===== src/rtl/fetch_unit.sv =====
// Instruction fetch stage: PC register, IF/ID pipeline register and fetch counter.
// Define FETCH_ALIGN_CHECK_EN to flag misaligned or out-of-range fetch addresses in adel_D.
module fetch_unit (
   input  logic        clk,
   input  logic        reset,
   input  logic [31:0] NPC_in,
   input  logic [31:0] instr_F,
   input  logic        stall,
   input  logic        clr_D,
   output logic [31:0] PC_F,
   output logic [31:0] ADD4,
   output logic [31:0] IR_D,
   output logic [31:0] PC_D,
   output logic [31:0] PC4_D,
   output logic        valid_D,
   output logic [31:0] fetch_cnt,
   output logic        adel_D
);

   localparam logic [31:0] ResetPc = 32'h0000_3000;

   logic [31:0] pc_f_q, pc_f_d;
   logic [31:0] ir_q, ir_d;
   logic [31:0] pc_dec_q, pc_dec_d;
   logic [31:0] pc4_dec_q, pc4_dec_d;
   logic        valid_q, valid_d;
   logic [31:0] cnt_q, cnt_d;
   logic [31:0] add4;
   logic [31:0] fetch_ir;

   assign add4 = pc_f_q + 32'd4;

`ifdef FETCH_ALIGN_CHECK_EN
   localparam logic [31:0] TextLo = 32'h0000_3000;
   localparam logic [31:0] TextHi = 32'h0000_6FFC;

   logic adel_q, adel_d;
   logic addr_err;

   assign addr_err = (pc_f_q[1:0] != 2'b00) || (pc_f_q < TextLo) || (pc_f_q > TextHi);
   // A faulting fetch enters decode as a nop tagged with the error flag.
   assign fetch_ir = addr_err ? 32'h0 : instr_F;
`else
   assign fetch_ir = instr_F;
`endif

   always_comb begin
      pc_f_d    = pc_f_q;
      ir_d      = ir_q;
      pc_dec_d  = pc_dec_q;
      pc4_dec_d = pc4_dec_q;
      valid_d   = valid_q;
      cnt_d     = cnt_q;
`ifdef FETCH_ALIGN_CHECK_EN
      adel_d    = adel_q;
`endif
      // stall outranks clr_D: everything holds while stalled.
      if (!stall) begin
         pc_f_d    = NPC_in;
         cnt_d     = cnt_q + 32'd1;
         pc_dec_d  = pc_f_q;
         pc4_dec_d = add4;
         if (clr_D) begin
            ir_d    = 32'h0;
            valid_d = 1'b0;
`ifdef FETCH_ALIGN_CHECK_EN
            adel_d  = 1'b0;
`endif
         end else begin
            ir_d    = fetch_ir;
            valid_d = 1'b1;
`ifdef FETCH_ALIGN_CHECK_EN
            adel_d  = addr_err;
`endif
         end
      end
   end

   always_ff @(posedge clk or posedge reset) begin
      if (reset) begin
         pc_f_q    <= ResetPc;
         ir_q      <= 32'h0;
         pc_dec_q  <= ResetPc;
         pc4_dec_q <= ResetPc + 32'd4;
         valid_q   <= 1'b0;
         cnt_q     <= 32'h0;
      end else begin
         pc_f_q    <= pc_f_d;
         ir_q      <= ir_d;
         pc_dec_q  <= pc_dec_d;
         pc4_dec_q <= pc4_dec_d;
         valid_q   <= valid_d;
         cnt_q     <= cnt_d;
      end
   end

`ifdef FETCH_ALIGN_CHECK_EN
   always_ff @(posedge clk or posedge reset) begin
      if (reset) begin
         adel_q <= 1'b0;
      end else begin
         adel_q <= adel_d;
      end
   end

   assign adel_D = adel_q;
`else
   assign adel_D = 1'b0;
`endif

   assign PC_F      = pc_f_q;
   assign ADD4      = add4;
   assign IR_D      = ir_q;
   assign PC_D      = pc_dec_q;
   assign PC4_D     = pc4_dec_q;
   assign valid_D   = valid_q;
   assign fetch_cnt = cnt_q;

endmodule


===== config.mk =====
export PLATFORM = ihp-sg13g2
export DESIGN_NAME = fetch_unit
export DESIGN_NICKNAME = d
export VERILOG_FILES = /design/src/rtl/fetch_unit.sv
export SDC_FILE = /design/constraint.sdc
export NUM_CORES = 1
export LEC_CHECK = 0
export BUFFER_PORTS_ARGS = -buffer_cell sg13g2_buf_2
export CAP_MARGIN = 25
export CORE_MARGIN = 20
export CORE_UTILIZATION = 51
export DETAILED_ROUTE_END_ITERATION = 6
export HOLD_SLACK_MARGIN = 0.03
export PLACE_DENSITY_LB_ADDON = 0.08
export SYNTH_ARGS = -nofsm -noshare
export SYNTH_HDL_FRONTEND = slang
export SYNTH_SLANG_ARGS = --single-unit

===== constraint.sdc =====
create_clock -name clk -period 4 [get_ports clk]
set_input_delay 0.8 -clock clk [delete_from_list [all_inputs] [get_ports clk]]
set_output_delay 0.8 -clock clk [all_outputs]
set_load 0.03 [all_outputs]

===== ihp-sg13g2_excerpts/config.mk =====
# Excerpt of ihp-sg13g2/config.mk
# The design's config.mk overrides what is set with ?=.
export DONT_USE_CELLS += \
sg13g2_lgcp_1 \
sg13g2_sighold \
sg13g2_slgcp_1 \
sg13g2_dfrbp_2
export IO_PLACER_V ?= Metal2
export IO_PLACER_H ?= Metal3
export MIN_ROUTING_LAYER    ?= Metal2
export MAX_ROUTING_LAYER    ?= Metal5

===== ihp-sg13g2_excerpts/tech.lef =====
# Excerpt of ihp-sg13g2/lef/sg13g2_tech.lef
LAYER Metal1
  TYPE ROUTING ;
  DIRECTION HORIZONTAL ;
  PITCH 0.42 ;
  WIDTH 0.16 ;
END Metal1
LAYER Metal2
  TYPE ROUTING ;
  DIRECTION VERTICAL ;
  PITCH 0.48 ;
  WIDTH 0.20 ;
END Metal2
LAYER Metal3
  TYPE ROUTING ;
  DIRECTION HORIZONTAL ;
  PITCH 0.42 ;
  WIDTH 0.20 ;
END Metal3
LAYER Metal4
  TYPE ROUTING ;
  DIRECTION VERTICAL ;
  PITCH 0.48 ;
  WIDTH 0.20 ;
END Metal4
LAYER Metal5
  TYPE ROUTING ;
  DIRECTION HORIZONTAL ;
  PITCH 0.42 ;
  WIDTH 0.20 ;
END Metal5
# Excerpt of ihp-sg13g2/lef/sg13g2_stdcell.lef
SITE CoreSite
  CLASS CORE ;
  SIZE 0.48 BY 3.78 ;
END CoreSite

===== ihp-sg13g2_excerpts/setRC.tcl =====
# Excerpt of ihp-sg13g2/setRC.tcl
# kohm/um and pF/um, for estimates until the routed wires are extracted.
set_layer_rc -layer Metal2 -resistance 2.53519E-03 -capacitance 1.69121E-04
set_layer_rc -layer Metal3 -resistance 1.54329E-03 -capacitance 1.82832E-04
set_layer_rc -layer Metal4 -resistance 6.31424E-04 -capacitance 1.66454E-04
set_layer_rc -layer Metal5 -resistance 6.84051E-04 -capacitance 8.57431E-05
set_wire_rc -signal -resistance 2.07259E-03 -capacitance 1.73072E-04
set_wire_rc -clock -resistance 2.48603E-03 -capacitance 1.44812E-04

===== ihp-sg13g2_excerpts/cells.lib =====
/* Parts of the Liberty data used for synthesis and timing (excerpt, values as in the source). It
   holds, for a selection of cell families, the type with the most total area after synthesis of run
   1. Some cells of the worst setup path after synthesis of run 1 are included. Delay tables are
   given for some arcs of that path, cut to the rows and columns near its slews and loads. Other
   cells, attributes and tables are omitted. */
/* ihp-sg13g2/lib/sg13g2_stdcell_typ_1p20V_25C.lib */
library (sg13g2_stdcell_typ_1p20V_25C) {
  delay_model : table_lookup;
  capacitive_load_unit (1,pf);
  leakage_power_unit : "1pW";
  time_unit : "1ns";
  voltage_unit : "1V";
  input_threshold_pct_fall : 50;
  input_threshold_pct_rise : 50;
  nom_temperature : 25;
  nom_voltage : 1.2;
  output_threshold_pct_fall : 50;
  output_threshold_pct_rise : 50;
  slew_lower_threshold_pct_fall : 20;
  slew_lower_threshold_pct_rise : 20;
  slew_upper_threshold_pct_fall : 80;
  slew_upper_threshold_pct_rise : 80;
  operating_conditions (sg13g2_stdcell_typ_1p20V_25C) {
    process : 1;
    temperature : 25;
    voltage : 1.2;
  }
  lu_table_template (TIMING_DELAY_7x7ds1) {
    variable_1 : input_net_transition;
    variable_2 : total_output_net_capacitance;
  }
  cell (sg13g2_buf_8) {
    area : 23.5872;
    pin (X) {
      direction : "output";
      function : "A";
      timing () {
        related_pin : "A";
        timing_sense : positive_unate;
        timing_type : combinational;
        cell_rise (TIMING_DELAY_7x7ds1) {
          index_1 ("0.0186, 0.0966, 0.174, 0.3294");
          index_2 ("0.001, 0.1872");
          values ( \
            "0.0558704, 0.128711", \
            "0.0936785, 0.167695", \
            "0.118276, 0.194256", \
            "0.153844, 0.234287" \
          );
        }
      }
    }
    pin (A) {
      direction : "input";
      capacitance : 0.00856578;
      rise_capacitance : 0.00870885;
      fall_capacitance : 0.00842272;
    }
  }
  cell (sg13g2_dfrbpq_1) {
    area : 48.9888;
    cell_leakage_power : 510.516;
    pin (Q) {
      direction : "output";
      function : "IQ";
      timing () {
        related_pin : "CLK";
        timing_sense : non_unate;
        timing_type : rising_edge;
        cell_rise (TIMING_DELAY_7x7ds1) {
          index_1 ("0.0186, 0.0966");
          index_2 ("0.001, 0.0234, 0.039, 0.0648");
          values ( \
            "0.156312, 0.221556, 0.264872, 0.336742", \
            "0.193883, 0.259702, 0.303134, 0.374646" \
          );
        }
      }
    }
    pin (CLK) {
      direction : "input";
      capacitance : 0.00276968;
      rise_capacitance : 0.00296935;
      fall_capacitance : 0.00253673;
    }
    pin (D) {
      direction : "input";
      capacitance : 0.00141962;
      rise_capacitance : 0.00140953;
      fall_capacitance : 0.00142972;
    }
    pin (RESET_B) {
      direction : "input";
      capacitance : 0.00508666;
      rise_capacitance : 0.00509659;
      fall_capacitance : 0.00507838;
    }
    ff (IQ,IQN) {
      clear : "RESET_B'";
      clocked_on : "CLK";
      next_state : "D";
    }
  }
  cell (sg13g2_mux2_1) {
    area : 18.144;
    cell_leakage_power : 246.339;
    pin (X) {
      direction : "output";
      function : "(!S*A0)+(S*A1)";
    }
    pin (A0) {
      direction : "input";
      capacitance : 0.00278055;
      rise_capacitance : 0.00282301;
      fall_capacitance : 0.00273808;
    }
    pin (A1) {
      direction : "input";
      capacitance : 0.00288461;
      rise_capacitance : 0.0029269;
      fall_capacitance : 0.00284232;
    }
    pin (S) {
      direction : "input";
      capacitance : 0.00505031;
      rise_capacitance : 0.00509659;
      fall_capacitance : 0.00500403;
    }
  }
  cell (sg13g2_nand4_1) {
    area : 10.8864;
    pin (Y) {
      direction : "output";
      function : "!(A*B*C*D)";
      timing () {
        related_pin : "C";
        timing_sense : negative_unate;
        timing_type : combinational;
        cell_fall (TIMING_DELAY_7x7ds1) {
          index_1 ("0.0186, 0.0966, 0.174");
          index_2 ("0.001, 0.0234");
          values ( \
            "0.0791897, 0.257114", \
            "0.10484, 0.287102", \
            "0.122763, 0.31317" \
          );
        }
      }
    }
    pin (A) {
      direction : "input";
      capacitance : 0.00287103;
      rise_capacitance : 0.00290247;
      fall_capacitance : 0.00283958;
    }
    pin (B) {
      direction : "input";
      capacitance : 0.00301034;
      rise_capacitance : 0.00310698;
      fall_capacitance : 0.00291369;
    }
    pin (C) {
      direction : "input";
      capacitance : 0.00302907;
      rise_capacitance : 0.00313842;
      fall_capacitance : 0.00291972;
    }
    pin (D) {
      direction : "input";
      capacitance : 0.00299934;
      rise_capacitance : 0.00312127;
      fall_capacitance : 0.00287742;
    }
  }
  cell (sg13g2_nor3_2) {
    area : 16.3296;
    pin (Y) {
      direction : "output";
      function : "!(A+B+C)";
      timing () {
        related_pin : "B";
        timing_sense : negative_unate;
        timing_type : combinational;
        cell_rise (TIMING_DELAY_7x7ds1) {
          index_1 ("0.0186, 0.0966");
          index_2 ("0.001, 0.0468, 0.078");
          values ( \
            "0.0646975, 0.269395, 0.406645", \
            "0.0892436, 0.298488, 0.43628" \
          );
        }
      }
    }
    pin (A) {
      direction : "input";
      capacitance : 0.00575969;
      rise_capacitance : 0.00569391;
      fall_capacitance : 0.00582547;
    }
    pin (B) {
      direction : "input";
      capacitance : 0.0057518;
      rise_capacitance : 0.00575015;
      fall_capacitance : 0.00575344;
    }
    pin (C) {
      direction : "input";
      capacitance : 0.00557185;
      rise_capacitance : 0.00574315;
      fall_capacitance : 0.00540054;
    }
  }
  cell (sg13g2_xnor2_1) {
    area : 14.5152;
    cell_leakage_power : 194.767;
    pin (Y) {
      direction : "output";
      function : "!(A^B)";
    }
    pin (A) {
      direction : "input";
      capacitance : 0.00562179;
      rise_capacitance : 0.00565498;
      fall_capacitance : 0.0055886;
    }
    pin (B) {
      direction : "input";
      capacitance : 0.00508831;
      rise_capacitance : 0.00510961;
      fall_capacitance : 0.00506701;
    }
  }
}

# After elaboration in Yosys (flattened, before gate mapping)
# Cells that the tools add are included.
# totals
register_bits,161
output_inout_bits,194
word_cells,10
# op_classes
addsub,2
mux,2
# ops
operator,count
"adder 32 x 1 -> 32 bit, second input constant",1
"adder 32 x 3 -> 32 bit, second input constant",1
2-to-1 mux 32 bit,1
2-to-1 mux 1 bit,1

# Depth between registers and ports, before layout
# Gate-level depths: netlist of run 1.
# depth
depth_word,1
ltp_mapped,8
ltp_nobuf,5

# Least setup slack after synthesis of run 1
# No wires, ideal clock.
# synth_path
kind,reg-to-output
start,register pc_f_q[4] (netlist: PC_F[4])
end,output port ADD4[13]
arrival_ns,1.299
setup_slack_ns,1.901
path_stages_with_launch,9
path_buffers,3
cell_sequence,dfrbpq_1 -> buf_8 -> nand4_1 -> buf_2 -> nor3_2 -> buf_8 -> nand2_1 -> o21ai_1 -> and2_1
# synth_via
elab_chain_len,1
# synth_rtl
item,line_no,source
from (decl),22,"logic [31:0] pc_f_q, pc_f_d;"
from (signal assigned),81,pc_f_q <= ResetPc;
from (signal assigned),88,pc_f_q <= pc_f_d;
adder 32 x 3 -> 32 bit,31,assign add4 = pc_f_q + 32'd4;
to (decl),11,"output logic [31:0] ADD4,"
# No other way between the ends.

# Final worst setup path of run 1
# Same ends and word-level chain as after synthesis.

# Use of the excerpt's cells after synthesis of run 1
# synth_cell_usage
cell_type,count,total_area_um2
dfrbpq_1,159,7789.2
mux2_1,83,1506.0
xnor2_1,49,711.2
nand4_1,18,196.0
buf_8,5,117.9
nor3_2,3,49.0
other types (22),227,1987.3
all cells,544,12356.6

# Worst setup path after synthesis of run 1, arc by arc
# No wires, ideal clock.
# synth_path_start
kind,reg-to-output
launch_clock_arrival_ns,0.0000
# synth_arcs
cell_type,arc,edges,input_slew_ns,fanout,output_load_pF,arc_delay_ns
dfrbpq_1,CLK to Q,rise to rise,0.0000,2,0.0387,0.2549
buf_8,A to X,rise to rise,0.1644,6,0.0202,0.1230
nand4_1,C to Y,rise to fall,0.0306,1,0.0026,0.0957
buf_2,A to X,fall to fall,0.0777,5,0.0179,0.1116
nor3_2,B to Y,fall to rise,0.0418,7,0.0275,0.1910
buf_8,A to X,rise to rise,0.2074,10,0.0330,0.1392
nand2_1,B to Y,rise to fall,0.0383,2,0.0082,0.0723
o21ai_1,A2 to Y,fall to rise,0.0884,2,0.0058,0.1196
and2_1,B to X,rise to rise,0.1015,1,0.0300,0.1913
# synth_path_end
arrival_ns,1.2986
required_ns,3.2000
setup_slack_ns,1.9014

==> metrics.md, run 1 <==
| Metric | Value |
|---|---|
| Outcome | finished with violations |
| Violated checks | max-fanout violations |
| Final Total Pwr | ~4.8 mW |
| Post-route DRC | 0 |
| HP Start | fetch_cnt[15]$_DFFE_PP0N_ |
| DR vias | 4984 |
| Placeable Area | 0.02344 mm^2 |
| Mapped Area | ~0.012 mm^2 |
| Final setup fails | 0 |
| Via/cell ratio | 5.749 |
| Power Dens Cells | 293.5 mW/mm^2 |
| PortBufs | 260 |
| Final Hold Fails | 0 |
| Unrepaired setup endpoints after global routing | no |
| YS warnings | 1 |
| Total Wirelength | 27.93 mm |
| Max-fanout violation count | 1 |
| H-tree depth | 5 |
| Worst path arrival time | 2000 ps |
| DRT Pass-1 Iters | 4 |
| Worst-path clk slew | 20 ps |
| Post-route ant nets | 0 |
| Maximum VDD drop | between 0.005 and 0.006 V |
| Worst R2R Setup Slack | 2320 ps |
| Clk_skew | ~5.3 ps |
| Initial antenna violation count | 0 |
| CP max FO | 8 |
| Die H | 195.7 um |
| Seq cells post-synth | approximately 160 |
| Metal2 wire length | 14.93 mm |
| Avg Inst Size Synth | 22.72 um^2 |
| LEAKAGE | 587.0 nW |
| Largest net degree at the start of global routing | 17 |
| TNS Setup | 0 ps |
| Syn_nets | 612 |
| Die width | 195.7 um |
| Clock sinks | 159 |
| WHS Endpoint | fetch_cnt[15]$_DFFE_PP0N_ |
| Total grt overflow | 0 |
| Fin. max-slew vios | 0 |
| Global-route wire length before repair | 41.31 mm |
| Cts bufs inserted | 49 |
| Max Buffers Root-to-Sink | 3 |
| Area of placed instances | ~0.015 mm^2 |
| IO Pins | 262 |
| Drt initial violations | about 190 |
| Worst slew pin tran | ~410 ps |
| Post-CTS Hold Buffers | 0 |
| Finished Layout Cells | between 800 and 900 |
| Vias in the first global route | 5425 |
| Seq/Total Area, Yosys | 63.04% |
| Initial core utilization | 52.72% |
| Worst setup SP type | register |
| Metal3 wire length | 12.76 mm |
| Full die area | 0.03828 mm^2 |
| Hold WC Path Type | reg2reg |
| Required @ worst endpoint | roughly 3200 ps |
| Max Cap Viol | 0 |
| Crit path capture type | output pin |
| Tap Cells | 0 |
| Top_reg_cell synth | dfrbpq_1 |
| CTS root buf | buf_8 |
| Final Critical Period | 2798 ps |
| Final Cell Area | 0.01622 mm^2 |
| R2r endpoint | PC4_D[18]$_DFFE_PP0N_ |
| WL Metal4 | 238 um |
| Most frequent cells in the layout | 260 x buf_2, 159 x dfrbpq_1, 83 x mux2_1, 54 x buf_1, 50 x inv_1 |
| Fin crit share | 69.94% |
| CP Class | reg2out |
| Setup bufs post-CTS | 0 |
| Most common cell after layout, fill and taps aside | buf_2 |
| Worst slew margin | a little over four fifths |
| Unique masters post-synth | 28 |
| Post-CTS Resized | 0 |
| Crit Reg-Reg Startpoint | PC_F[4]$_DFFE_PP0N_ |
| Placed insts | about 820 |
| Std cell rows | 40 |
| Nets | 936 |
| Area Growth Syn to Fin | 31.24% |
| WHS Path Cells | 1 |
| Wirelength per Cell | 32.21 um |
| Layout cell share with drive strength beyond 1 | 36.33% |
| Worst r2r path cells | 7 |
| CTS tree | done |
| Detailed-placement wirelength estimate | 22.60 mm |
| Max frequency | 357.4 MHz |
| GRT Total Usage | about a tenth |
| Cells after Synth | 544 |
| Diode count | 0 |
| RePlAce Congestion | 0.6225 |
| Clock Latency Late Sink | around 360 ps |
## area by class of cell
| cell class | count | area, um^2 |
|---|---|---|
| Clock buffer | 49 | 1504 |
| Clock inverter | 1 | 5.443 |
| Fill cell | 1048 | 7223 |
| Inverter | 49 | 266.7 |
| Multi-Input combinational cell | 294 | 3896 |
| Sequential cell | 159 | 7789 |
| Tie cell | 1 | 7.258 |
| Timing Repair Buffer | 314 | 2751 |
## power by group
group          total (mW)  internal [mW]  switching (mW)
sequential           2.45           2.35          0.0969
combinational       0.616          0.235           0.381
clock                1.70           1.18           0.512
total                4.76           3.77           0.990
## cells in the mapped netlist, types with 9 or more instances
| library cell | instances | area, um^2 |
|---|---|---|
| a22oi_1 | 33 | 358.0 |
| and2_1 | 9 | 81.65 |
| buf_1 | 28 | 203.2 |
| dfrbpq_1 | 159 | 7789 |
| inv_1 | 49 | 266.7 |
| mux2_1 | 83 | 1506 |
| nand2_1 | 25 | 181.4 |
| nand3_1 | 19 | 172.4 |
| nand4_1 | 18 | 196.0 |
| nor2_1 | 10 | 72.58 |
| xnor2_1 | 49 | 711.2 |
| xor2_1 | 11 | 159.7 |
## cell families (layout without fill, tap and decap cells)
kind of cell | Yosys count | in the layout | synth area share (%)
other | 1 | 1 | 0.05873
flip-flops | 159 | 159 | 63.04
multiplexers | 83 | 83 | 12.19
buffers and inverters | 90 | 413 | 5.389
AO/OA/AOI/OAI | 46 | 46 | 3.940
XOR/XNOR | 60 | 60 | 7.048
AND/OR/NAND/NOR | 105 | 105 | 8.340
## per-stage QoR
step                utilization (%)  hold WS (ps)  worst slack [ps]
finish                        69.19         282.0              1202
global route                  69.19         292.7              1033
detailed placement            62.75         274.2              1578
floorplan                         -         267.9             285.8
CTS                           69.19         281.1              1166
global placement              62.75         275.1              1628
## sequential cells by signal, indices dropped and copies added (netlist names)
| signal | flops |
|---|---|
| IR_D | 32 |
| PC_D | 32 |
| PC_F | 32 |
| fetch_cnt | 32 |
| PC4_D | 30 |
| valid_D | 1 |
## worst max-delay path by stage
stage | start | endpoint | slack [ps] | cells after the start
after detailed placement | PC_F[4]$_DFFE_PP0N_ | ADD4[13] | 1580 | 8
final | PC_F[4]$_DFFE_PP0N_ | ADD4[13] | 1200 | 8
after CTS | PC_F[4]$_DFFE_PP0N_ | ADD4[13] | 1170 | 8
after global placement | PC_F[3]$_DFFE_PP0N_ | ADD4[13] | 1630 | 8
after global routing | PC_F[4]$_DFFE_PP0N_ | ADD4[13] | 1030 | 8
after floorplan | reset | IR_D[0]$_DFFE_PP0N_ | 290 | 1
## worst max-delay path, stage by stage (launching register included)
cell      delay [ps]
dfrbpq_1         240
nand4_1          310
nor3_2           170
buf_1            190
buf_1            210
nand2_1          120
o21ai_1          140
and2_1           120
buf_2            120
## metal layers
layer	global-route usage (%)	share of wire [%]
Metal5	0	0
Metal4	0	0.85
Metal3	15.70	46
Metal2	23.43	53
No activity file was read; power rests on OpenSTA's default activity.
==> run 2, diff against run 1 <==
- CORE_UTILIZATION: 51 -> 46
- clock period: 4 -> 2.5 ns (I/O delays scaled with it)
==> run 2 against run 1 <==
Effect of this change:
- the run still ends with max-fanout violations unresolved
- combinational power up 60%
- wire length up 5.1%
- non-clock buffer count up 7
- critical path depth down 2
- setup slack worse by 970 ps
==> metrics.md, run 2 (synthesis results as in run 1) <==
| Metric | Value |
|---|---|
| Outcome | finished with violations |
| Clk_skew | 5.807 ps |
| Initial core utilization | 47.56% |
| Tap Cells | 0 |
| Detailed-placement wirelength estimate | ~24 mm |
| Max Cap Viol | 0 |
| Drt initial violations | approximately 210 |
| Die H | 203.9 um |
| Post-route ant nets | 0 |
| Placeable Area | roughly 0.026 mm^2 |
| Metal2 wire length | 15.89 mm |
| Required @ worst endpoint | around 2000 ps |
| Worst path arrival time | around 1800 ps |
| Net Sw Frac | around a fifth |
| Cts bufs inserted | 49 |
| Unrepaired setup endpoints after global routing | no |
| GRT Total Usage | 9.367% |
| Final Hold Fails | 0 |
| Clock sinks | 159 |
| H-tree depth | 5 |
| CTS root buf | buf_8 |
| Internal | about 6.0 mW |
| Via/cell ratio | about 5.8 |
| Area Growth Syn to Fin | 31.80% |
| PortBufs | 260 |
| Nets | around 940 |
| Buffers and inverters on the worst path | 2 |
| Most frequent cells in the layout | 265 x buf_2, 159 x dfrbpq_1, 83 x mux2_1, 55 x buf_1 |
| Slowest cell on crit path | dfrbpq_1 |
| Combinational power share | between 10% and 20% |
| WL Metal4 | 350 um |
| Clock Latency Late Sink | 370 ps |
| Worst setup SP type | register |
| Full die area | 0.04158 mm^2 |
| CP Class | reg2out |
| Die width | slightly above 200 um |
| Hold WC Path Type | in2reg |
| Final hold slack | 266.3 ps |
| CP top delay family | simple AND/OR/NAND/NOR gates |
| RePlAce Congestion | between 0.6 and 0.7 |
| Sw power | roughly 1.6 mW |
| DR vias | 5070 |
| Total grt overflow | 0 |
| Fin crit share | 90.74% |
| Final worst slack | around 230 ps |
| Setup crit start | PC_F[17]$_DFFE_PP0N_ |
| Worst slew margin | between 80% and 90% |
| DRT Pass-1 Iters | 4 |
| Crit Reg-Reg Startpoint | PC_F[17]$_DFFE_PP0N_ |
| Most common cell after layout, fill and taps aside | buf_2 |
| Worst slew pin tran | 447.3 ps |
| CP max FO | 7 |
| Final Critical Period | 2268 ps |
| Clock Power Share | 35.8% |
| Initial antenna violation count | 0 |
| Pre-CTS setup slack | 341.5 ps |
| Worst-path clk slew | approximately 20 ps |
| HP Start | NPC_in[12] |
| LEAKAGE | around 730 nW |
| IO Pins | 262 |
| Final setup fails | 0 |
| Metal3 wire length | 13.10 mm |
| Sequential share of power | 51.3% |
| Fin. max-slew vios | 0 |
| Vias in the first global route | 5619 |
| Finished Layout Cells | between 800 and 900 |
| Worst path max stage delay | about 270 ps |
| Max frequency | ~440 MHz |
| Placed insts | 818 |
| Global-route wire length before repair | 43.50 mm |
| Largest net degree at the start of global routing | 17 |
| Max-fanout violation count | 1 |
| CTS tree | done |
| Std cell rows | 42 |
| Total Wirelength | about 29 mm |
| Wirelength per Cell | ~34 um |
| Maximum VDD drop | 0.005911 V |
| Post-route DRC | 0 |
| Power Dens Cells | 468.8 mW/mm^2 |
| Diode count | 0 |
| TNS Setup | 0 ps |
| Max Buffers Root-to-Sink | 3 |
| CP Cell Sequence | and3_1 -> and4_1 -> buf_1 -> nand4_1 -> xnor2_1 -> buf_2 |
| Layout cell share with drive strength beyond 1 | around 37% |
| Violated checks | max-fanout violations |
| Crit path capture type | output pin |
[run 2: cell types whose count changed in the layout (fill, tap and decap cells not counted)]
cell,delta
buf_2,+5
buf_4,+1
inv_1,-1
inv_2,+1
buf_1,+1
[run 2: layout make-up]
type / count / area (um^2)
clock buffer: 49 / 1504
clock inverter: 1 / 5.443
fill: 1280 / 9698
inverter: 49 / 268.5
multi-input combinational: 294 / 3896
sequential: 159 / 7789
tie: 1 / 7.258
timing repair buffer: 321 / 2818
[run 2: repair_timing]
| item | CTS | global route |
|---|---|---|
| hold buffers | 0 | 0 |
| setup endpoints to repair | 2 | 4 |
| resized for setup | 0 | 0 |
| pin swaps | 2 | 1 |
| setup buffers | 4 | 2 |
[run 2: power groups by stage]
stage / combinational (mW) / sequential (mW) / clock, mW
floorplan: 0.368 / 4.16 / 0
finish: 0.987 / 3.92 / 2.73
global route: 1.05 / 3.95 / 2.87
global placement: 0.991 / 3.94 / 0
CTS: 1.00 / 3.92 / 2.76
detailed placement: 1.00 / 3.94 / 0
[run 2: through the flow]
| step | total power [mW] | area (um^2) | util (%) |
|---|---|---|---|
| CTS | 7.684 | 16270 | 62.60 |
| global placement | 4.928 | 14720 | 56.65 |
| floorplan | 4.527 | 12360 | - |
| finish | 7.636 | 16290 | 62.68 |
| global route | 7.874 | 16290 | 62.68 |
| detailed placement | 4.944 | 14720 | 56.65 |
[run 2: final timing paths]
path / to / slack, ps / cells past startpoint
max in group asynchronous: PC4_D[20]$_DFFE_PP0N_ / 1390 / 5
worst min-delay path: PC_F[12]$_DFFE_PP1N_ / 270 / 2
worst max register to register: PC4_D[28]$_DFFE_PP0N_ / 1000 / 6
worst min register to register: fetch_cnt[15]$_DFFE_PP0N_ / 280 / 1
worst max-delay path: ADD4[28] / 230 / 6
min in group asynchronous: PC_F[3]$_DFFE_PP0N_ / 420 / 2
[run 2: routing by layer]
| metal | track usage, % | share of wire [%] |
|---|---|---|
| Metal2 | 23.66 | 54 |
| Metal3 | 14.79 | 45 |
| Metal4 | 0 | 1.2 |
| Metal5 | 0 | 0 |
